### src/rtl/imgproc_ctrl.sv
// Image-processing command controller: decodes host commands into angle/mode
// settings and frame-pass start/abort pulses, counts written pixels and
// signals completion with a one-cycle refresh pulse.
module imgproc_ctrl #(
  parameter int NPIX      = 102400,
  parameter int MAX_ANGLE = 90
) (
  input  logic       clk,
  input  logic       rst_n,
  input  logic [3:0] cmd,
  input  logic [7:0] cmd_data,
  input  logic       cmd_valid,
  output logic       cmd_ack,
  output logic       busy,
  output logic       refresh,
  output logic       error,
  output logic       start,
  output logic       abort,
  output logic [6:0] angle,
  output logic [1:0] mode,
  input  logic       wr_strobe
);

  typedef enum logic [1:0] {
    IDLE = 2'd0,
    RUN  = 2'd1,
    DONE = 2'd2
  } state_t;

  typedef enum logic [3:0] {
    OP_SET_ANGLE = 4'd0,
    OP_SET_MODE  = 4'd1,
    OP_START     = 4'd2,
    OP_ABORT     = 4'd3,
    OP_CLR_ERR   = 4'd4
  } opcode_t;

  localparam logic [16:0] LAST_PIX  = 17'(NPIX - 1);
  localparam logic [7:0]  MAX_ANG_B = 8'(MAX_ANGLE);

  state_t      state;
  logic        armed;
  logic [16:0] count;

  logic accept;
  logic in_run;
  logic complete;
  logic err_set;
  logic err_clr;

  // Decode the sampled command and the error set/clear conditions for this edge.
  always_comb begin
    // NOTE: every signal gets a default before any branch so no latch is inferred.
    accept   = cmd_valid && armed;
    in_run   = (state == RUN);
    complete = in_run && wr_strobe && (count == LAST_PIX);
    err_set  = wr_strobe && !in_run;
    err_clr  = 1'b0;
    if (accept) begin
      case (cmd)
        OP_SET_ANGLE: if (in_run || cmd_data > MAX_ANG_B) err_set = 1'b1;
        OP_SET_MODE:  if (in_run || cmd_data[7:2] != 6'd0) err_set = 1'b1;
        OP_START:     if (state != IDLE) err_set = 1'b1;
        OP_ABORT:     begin end
        OP_CLR_ERR: begin
          if (in_run) err_set = 1'b1;
          else        err_clr = 1'b1;
        end
        default:      err_set = 1'b1;
      endcase
    end
  end

  // Control FSM, arming, pixel counter and all registered outputs.
  always_ff @(posedge clk or negedge rst_n) begin
    // NOTE: sequential state uses non-blocking assignments so every register
    // samples pre-edge values regardless of statement order.
    if (!rst_n) begin
      state   <= IDLE;
      armed   <= 1'b1;
      count   <= '0;
      cmd_ack <= 1'b0;
      busy    <= 1'b0;
      refresh <= 1'b0;
      error   <= 1'b0;
      start   <= 1'b0;
      abort   <= 1'b0;
      angle   <= '0;
      mode    <= '0;
    end else begin
      cmd_ack <= accept;
      start   <= 1'b0;
      abort   <= 1'b0;
      refresh <= 1'b0;

      // A held request executes once; re-arm only after cmd_valid drops.
      if (accept)          armed <= 1'b0;
      else if (!cmd_valid) armed <= 1'b1;

      // Set beats clear when both happen on the same edge.
      if (err_set)      error <= 1'b1;
      else if (err_clr) error <= 1'b0;

      // Datapath settings are frozen while a pass runs.
      if (accept && !in_run && cmd == OP_SET_ANGLE && cmd_data <= MAX_ANG_B)
        angle <= cmd_data[6:0];
      if (accept && !in_run && cmd == OP_SET_MODE && cmd_data[7:2] == 6'd0)
        mode <= cmd_data[1:0];

      case (state)
        IDLE: begin
          busy <= 1'b0;
          if (accept && cmd == OP_START) begin
            state <= RUN;
            start <= 1'b1;
            busy  <= 1'b1;
            count <= '0;
          end
        end
        RUN: begin
          // Completion takes priority over an ABORT sampled on the same edge.
          if (complete) begin
            state   <= DONE;
            busy    <= 1'b0;
            refresh <= 1'b1;
            count   <= count + 17'd1;
          end else if (accept && cmd == OP_ABORT) begin
            state <= IDLE;
            busy  <= 1'b0;
            abort <= 1'b1;
            count <= '0;
          end else if (wr_strobe) begin
            count <= count + 17'd1;
          end
        end
        DONE: begin
          state <= IDLE;
          busy  <= 1'b0;
        end
        default: begin
          state <= IDLE;
          busy  <= 1'b0;
        end
      endcase
    end
  end

endmodule

### config.mk
export PLATFORM = asap7
export DESIGN_NAME = imgproc_ctrl
export DESIGN_NICKNAME = d
export VERILOG_FILES = /design/src/rtl/imgproc_ctrl.sv
export SDC_FILE = /design/constraint.sdc
export NUM_CORES = 1
export LEC_CHECK = 0
export ABC_AREA = 1
export BUFFER_PORTS_ARGS = -buffer_cell BUFx2_ASAP7_75t_R
export CAP_MARGIN = 10
export CELL_PAD_IN_SITES_DETAIL_PLACEMENT = 0
export CELL_PAD_IN_SITES_GLOBAL_PLACEMENT = 1
export CORE_ASPECT_RATIO = 1.2
export CORE_UTILIZATION = 42
export CORNER = WC
export CTS_CLUSTER_SIZE = 25
export DETAILED_ROUTE_END_ITERATION = 7
export GPL_TIMING_DRIVEN = 0
export PLACE_DENSITY_LB_ADDON = 0.05
export SLEW_MARGIN = 20
export SYNTH_ARGS = -nofsm -noshare
export SYNTH_HDL_FRONTEND = slang
export SYNTH_SLANG_ARGS = --single-unit
### constraint.sdc
# times in ps, capacitances in fF
create_clock -name clk -period 530 [get_ports clk]
set_input_delay 26.5 -clock clk [delete_from_list [all_inputs] [get_ports clk]]
set_output_delay 26.5 -clock clk [all_outputs]
set_load 5 [all_outputs]
# == Word level (Yosys, flattened, before mapping) ==
# Index checks and enable logic that the tools add are counted.
# totals
output_inout_bits,15
ff_bits,35
input_bits,16
# classes
n_mux,32
n_reduce_logical,23
n_lt_le_gt_ge,2
n_eq_ne,10
n_addsub,1
# op_table
cell,n
two-way mux 17 bit,4
case mux 17 bit (2 select lines),1
two-way mux 1 bit,21
"adder 17 x 1 -> 17 bit, second input constant",1
"== test 17 bit, second input constant",1
logical AND 1 bit,11
"== test 4 x 2 -> 1 bit, second input constant",2
"> comparator 8 x 7 -> 1 bit, second input constant",1
"<= comparator 8 x 7 -> 1 bit, second input constant",1
logical NOT 6 bit,1
two-way mux 2 bit,3
nonzero test 2 bit,3
nonzero test 6 bit,1
case mux 1 bit (5 select lines),1
"== test 4 x 1 -> 1 bit, second input constant",1
"== test 4 x 3 -> 1 bit, second input constant",1
logical NOT 4 bit,1
"!= test 4 x 2 -> 1 bit, second input constant",1
case mux 2 bit (2 select lines),1
"!= test 3 x 1 -> 1 bit, second input constant",1
AND reduction 3 bit,1
"== test 2 x 1 -> 1 bit, second input constant",1
logical NOT 2 bit,1
logical OR 1 bit,2
other kinds (5),5

# == Logic depth before layout (Yosys ltp) ==
# Gate-level depths: netlist of the first run.
# logic_depth
depth_word,7
mapped_depth,10

# == Worst setup path before layout of the first run ==
# OpenSTA, ideal clock, no wires.
# synth_timing
kind,reg-to-reg
start,register count[1]
end,register count[14]
synth_period_minus_slack_ps,520.9
t_arrival_ps,482.8
stages_incl_launch_ff,10
setup_slack_ps,9.1
t_required_ps,491.9
path_cell_list,DFFASRHQNx1 > NOR3x2 > NAND3x2 > NOR2x2 > NAND3x2 > OAI21x1 > OAI21x1 > BUFx3 > NAND2x1 > OAI21x1
# synth_between
elab_chain_len,5
word_cells_on_any_way,9
cone_classes,add/sub: 1; eq/ne: 2; mux: 4; reduce/logical: 2
# synth_rtl
element,line_no,rtl
start: declaration,43,logic [16:0] count;
start signal: assignment,126,count <= count + 17'd1;
start signal: assignment,133,count <= count + 17'd1;
adder 17 x 1 -> 17 bit,"126, 133",
two-way mux 17 bit,132,end else if (wr_strobe) begin
two-way mux 17 bit,127,end else if (accept && cmd == OP_ABORT) begin
two-way mux 17 bit,122,if (complete) begin
case mux 17 bit (2 select lines),110,case (state)
# Several ways; a longest one is shown, not always the timed one. The select of a mux whose other input is x is not followed.
# A chain may end at the register's enable or synchronous reset.

# == Final worst setup path of the first run ==
# layout_timing
start,register count[1]
end,register count[4]
# The elaborated chain is that of the path after synthesis.

==> results.md, run 1 <==
- Hold Path Class: in2async
- Max_slew headroom: 71.5%
- Slew Limit Fails: 0
- Final hold violation count: 0
- TritonCTS clock tree: built
- Clk sinks: 35
- Status: completed
- Worst-case clock buffer depth: 2
- Post-DP HPWL: 455 um
- Vias in the first global route: 2355
- Length of routed M4 wiring: 34 um
- FF+latch area: 13.3 um2
- Post-Syn Instances: 263
- Leakage Power: 417 nW
- Placement Cell Area: 39.3 um2
- M3 WL: 337 um
- Die ar.: 120 um2
- Routability cong.: 0.521
- Worst-path clk slew: 59 ps
- RR Startpoint: count[1]
- Placed cell count: 397
- Core ar.: 76.5 um2
- Final TNS setup: 0 ps
- Warnings, synthesis: 1
- F_max: 2000 MHz
- Port bufs: 30
- Cell Area, Synth: 33.6 um2
- Crit Reg-Reg Endpoint: count[4]
- Worst-Margin Slew: 91.3 ps
- Overflow after GRT: 0
- Share of post-route cells with drive strength above 1: 27.1%
- Global-route wire length before repair: 1020 um
- CP Capture Type: register
- Total number of vias: 2335
- Most frequent cells in the layout: NAND2x1, BUFx2, INVx1
- Most common cell after layout, fill and taps aside: NAND2x1
- Synth top area share: 39.5%
- Post-Place Setup Slack: -46.3 ps
- DRT antenna net count: 0
- First DRT Iteration DRCs: 10
- Yosys cell types: 28
- IO Pins: 31
- Via/cell ratio: 5.42
- Fillcell total: 499
- R2r worst-path depth: 9
- Worst Setup Start Kind: register
- RSZ-0062 raised after global routing: false
- Drt first pass iters: 3
- Worst vdd ir: 0.00113 V
- DR top layer: M5
- Row count: 35
- Design area: 42.3 um2
- Final worst setup slack: 30.7 ps
- Worst Setup Path Type: reg2reg
- Finish-stage setup viols: 0
- H-tree Lvls: 2
- Crit path time final: 499 ps
- DR DRC count: 0
- Worst skew pair latency: 82 ps
- Ranking of synthesized cells by area: DFFASRHQNx1, NAND2x1, OAI21x1
- Sequential area share after synthesis: 39.5%
- Post-route clock period utilization: 94.2%
- Multi-input combinational cell area: 17.2 um2
- Max-cap violations: 0
- Pwr dens: 3560 nW/um2
- WP data required: 581 ps
- Cell accounting for the most synthesized area: DFFASRHQNx1
- Reg2Reg Setup Slack: 31 ps
- CP Max Fanout: 6
- Root buf cell: BUFx2
- Syn_area_per_cell: 0.128 um2
- Pin count of the biggest net entering global routing: 36
- Num CTS Buffers: 5
- Synthesis-to-finish area growth: 25.8%
- Initial Utilization: 43.9%
- M2 wire length: 217 um
- Crit path arrival time: 550 ps
- Ant. Diodes: 0
- Drt total wl: 608 um
- Seq cells post-synth: 35
- WL/cell: 1.41 um
- Clock Skews: 9.79 ps
- Die Span Y: 11.8 um
- Die X: 10.2 um
- Layout Nets: 376
- Final cell count without fillers: 431
- GRT Resource Usage Total: 6.77%
## critical path: stages (launching register included)
cell	delay [ps]
DFFASRHQNx1	117
NOR3x2	46
NAND3x2	48
NOR2x2	43
NAND3x2	41
OAI21x1	27
OAI21x1	48
BUFx3	54
NAND2x1	18
NAND2x1	23
## where the power goes
group          internal, mW  leakage [nW]  switching [mW]  total [mW]
sequential           0.0464          68.3         0.00354      0.0500
clock                0.0155          11.8          0.0233      0.0388
combinational        0.0230           337          0.0385      0.0619
## logic make-up after synthesis
family | count (synthesis) | share of synthesized area, %
compound gates | 43 | 14.1
flops | 35 | 39.5
other cells | 1 | 0.130
buf+inv | 64 | 9.38
xor+xnor | 6 | 2.86
simple gates | 114 | 34.0
## flip-flops by register name (all words and copies together), names as in the netlist
name / flops
state: 2
error: 1
abort: 1
busy: 1
refresh: 1
cmd_ack: 1
start: 1
mode: 2
angle: 7
armed: 1
count: 17
## layout make-up
type,count,area share [%]
buffer,4,1.14
clock buffer,6,1.35
clock inverter,2,0.414
inverter,60,6.42
multi-input combinational,163,40.7
sequential,35,31.4
tap,70,4.83
tie,35,3.62
timing repair buffer,56,10.2
## metal layers
layer / global-route usage, % / vias up
M1: - / 957
M3: 15.8 / 70
M5: 1.98 / 0
M4: 1.94 / 21
M2: 12.9 / 1287
M7: 0 / -
M6: 0 / 0
## how the worst max path moves through the flow
stage          startpoint        end  depth (start not counted)
3_5_place_dp     count[1]  count[15]                          9
3_3_place_gp     count[1]  count[14]                          9
2_1_floorplan    count[1]  count[14]                          9
6_report         count[1]   count[4]                          9
5_1_grt          count[0]   count[4]                         10
4_1_cts          state[0]   count[4]                         10
## stage by stage
| stage | power [mW] | hold slack, ps | utilization, % |
|---|---|---|---|
| after floorplan | 0.0974 | -16.3 | - |
| after global placement | 0.108 | 41.9 | 51.4 |
| after detailed placement | 0.108 | 42.9 | 51.4 |
| after CTS | 0.151 | 12.2 | 54.5 |
| after global routing | 0.157 | 2.63 | 55.2 |
| final | 0.151 | 6.85 | 55.2 |
## synthesized netlist by cell type (all sizes together)
library cell   n
AND2           7
AND3          11
AND4           2
AND5           1
AO21           9
AOI21          4
AOI211         1
AOI22          1
BUF            4
DFFASRHQN     35
INV           60
NAND2         61
NAND3          7
NOR2          18
NOR3           3
OA21           6
OAI21         22
OR3            3
OR4            1
TIEHI          1
XOR2           6
## what timing repair did
action                     4_1_cts  5_1_grt
setup endpoints to repair       17        7
hold buffers                    19        2
gates resized for setup          1        3
hold endpoints to repair        44        9
pin swaps                        1        1
setup buffers                    3        0
Note: power is estimated with default switching activity, not from simulation.
==> inputs of run 2 (changes only) <==
--- a/config.mk
+++ b/config.mk
@@ -11,7 +11,7 @@
 export CELL_PAD_IN_SITES_DETAIL_PLACEMENT = 0
 export CELL_PAD_IN_SITES_GLOBAL_PLACEMENT = 1
 export CORE_ASPECT_RATIO = 1.2
-export CORE_UTILIZATION = 42
+export CORE_UTILIZATION = 50
 export CORNER = WC
 export CTS_CLUSTER_SIZE = 25
 export DETAILED_ROUTE_END_ITERATION = 7
==> constraint.sdc (replaced) <==
# times in ps, capacitances in fF
create_clock -name clk -period 590 [get_ports clk]
set_input_delay 29.5 -clock clk [delete_from_list [all_inputs] [get_ports clk]]
set_output_delay 29.5 -clock clk [all_outputs]
set_load 5 [all_outputs]
==> results.md, run 2 (synthesized netlist as in run 1, its figures left out) <==
- Status: completed
- Die X: 9.48 um (-6.7%)
- GRT Resource Usage Total: 7.13% (+0.36 points)
- R2r worst-path depth: 10 (+1)
- Worst vdd ir: 0.000851 V (-25%)
- Num CTS Buffers: 5 (unchanged)
- FF+latch area: 13.3 um2 (unchanged)
- Worst skew pair latency: 79 ps (-2 ps)
- Worst Setup Path Type: reg2reg
- Biggest register: count
- Via/cell ratio: 5.38 (-0.67%)
- Final hold violation count: 0 (unchanged)
- Die Span Y: 11.0 um (-6.9%)
- Max-cap violations: 0 (unchanged)
- Design area: 41.8 um2 (-1.0%)
- Vias in the first global route: 2194 (-6.8%)
- Final worst setup slack: 48.9 ps (+18.3 ps)
- Largest registers: count x17, angle x7
- Reg2Reg Setup Slack: 49 ps (+18 ps)
- Post-route clock period utilization: 91.7% (-2.5 points)
- Leakage Power: 414 nW (-0.77%)
- Critical Path Max Stage Delay: 121 ps (+4 ps)
- Hold EP: angle[3]
- Initial Utilization: 52.2% (+8.3 points)
- Total number of vias: 2271 (-2.7%)
- Worst hold start: cmd_data[3]
- Worst Setup Start Kind: register
- TritonCTS clock tree: built
- Hold depth: 4
- Finish-stage setup viols: 0 (unchanged)
- Hold Path Class: in2reg
- Worst-Margin Slew: 95.7 ps (+4.34 ps)
- Share of post-route cells with drive strength above 1: 26.3% (-0.89 points)
- CP Capture Type: register
- Post-DP HPWL: 433 um (-4.8%)
- Drt total wl: 563 um (-7.4%)
- DRT antenna net count: 0 (unchanged)
- RSZ-0062 raised after global routing: false
- F_max: 1850 MHz (-7.7%)
- Global-route wire length before repair: 953 um (-6.8%)
- Row count: 32 (-8.6%)
- Max_slew headroom: 70.1% (-1.4 points)
- Final cell count without fillers: 422 (-2.1%)
- Placed cell count: 391 (-1.5%)
- H-tree Lvls: 2 (unchanged)
- Pin count of the biggest net entering global routing: 36 (unchanged)
- First DRT Iteration DRCs: 26 (+16)
- Most used cell, CP: NAND2x1
- WL/cell: 1.33 um (-5.4%)
- Multi-input combinational cell area: 17.1 um2 (-0.34%)
- Routability cong.: 0.535 (+2.6%)
- Final Power: 134 uW (-11%)
- Most common cell after layout, fill and taps aside: NAND2x1
- CP max-delay cell: DFFASRHQNx1
- Pwr dens: 3210 nW/um2 (-10%)
- Ant. Diodes: 0 (unchanged)
- Slew Limit Fails: 0 (unchanged)
- Post-Place Setup Slack: 11.9 ps (+58.2 ps)
- Most frequent cells in the layout: NAND2x1, INVx1, BUFx2
- Final TNS setup: 0 ps (unchanged)
- CP Max Fanout: 10 (+4)
- Crit path arrival time: 592 ps (+41 ps)
- Clk sinks: 35 (unchanged)
- Overflow after GRT: 0 (unchanged)
- Crit path time final: 541 ps (+41.7 ps)
- Synthesis-to-finish area growth: 24.5%
- Placement Cell Area: 39.1 um2 (-0.45%)
- Layout Nets: 373 (-0.80%)
- Drt first pass iters: 4 (+1)
- Root buf cell: BUFx2
- Die ar.: 104 um2 (-13%)
- Worst-path clk slew: 58 ps (about the same)
- Core ar.: 64.4 um2 (-16%)
- CP cell instances: NAND2x1, INVx2, NAND2x1, INVx2, OAI21x1, OAI21x1, BUFx6f, INVx3, NAND2x1, NAND2x1
- Worst-case clock buffer depth: 2 (unchanged)
- RR Startpoint: state[1]
- Port bufs: 30 (unchanged)
- Max reg flops: 17 (unchanged)
- WP data required: 641 ps (+60 ps)
- Clock Skews: 8.75 ps (-1.04 ps)
- Fillcell total: 411 (-18%)
- DR DRC count: 0 (unchanged)
- Crit Reg-Reg Endpoint: count[6]
- IO Pins: 31 (unchanged)
-- run 2: changes by cell type in the layout (fill, tap and decap cells not counted) --
cell and delta:
BUFx6f +1, NAND2x1 +1, BUFx4f -1, NAND2x2 -1, INVx3 -1, BUFx2 -3, INVx2 +1
-- run 2: repair_timing --
item                       in CTS  in global routing
hold endpoints to repair       43                  8
hold buffers                   12                  3
setup endpoints to repair       0                  2
gates resized for setup         0                  0
setup buffers                   0                  6
-- run 2: area by class of cell --
cell class                      instances  area share [%]
Buffer                                  4            1.08
Clock buffer                            6            1.36
Clock inverter                          2           0.418
Inverter                               60            6.45
Multi-Input combinational cell        163            41.0
Sequential cell                        35            31.7
Tap cell                               64            4.46
Tie cell                               35            3.66
Timing Repair Buffer                   53            9.90
-- run 2: metrics by stage --
step	hold slack [ps]	util, %
floorplan	-13.3	-
global placement	44.7	60.8
detailed placement	45.7	60.8
CTS	0.337	63.3
global route	0.961	65.0
finish	1.19	65.0
-- run 2: worst max-delay path by stage --
stage | startpoint | to | slack [ps] | cells past startpoint
after floorplan | count[1] | count[14] | 69 | 9
after global placement | count[1] | count[14] | 13 | 9
after global routing | state[1] | count[5] | 26 | 10
after detailed placement | count[1] | count[14] | 12 | 9
after CTS | count[1] | count[14] | 2 | 9
final | state[1] | count[6] | 49 | 10
-- run 2: power breakdown --
group / switching, mW / internal, mW
Clock: 0.0198 / 0.0139
Sequential: 0.00439 / 0.0417
Combinational: 0.0330 / 0.0209
-- run 2: worst max-delay path: cells and delay by family, from the launching register on --
family / cells / cell delay, ps
AOI/OAI and AO/OA: 2 / 61
and+or+nand+nor: 4 / 167
buffers and inverters: 4 / 161
DFF: 1 / 121
-- run 2: metal layers --
layer | up-vias | GRT usage [%] | wire length (um)
M3 | 79 | 16.3 | 306
M5 | 0 | 2.08 | 18
M4 | 23 | 2.15 | 37
M6 | 0 | 0 | 0
M1 | 950 | - | -
M7 | - | 0 | 0
M2 | 1219 | 13.9 | 200
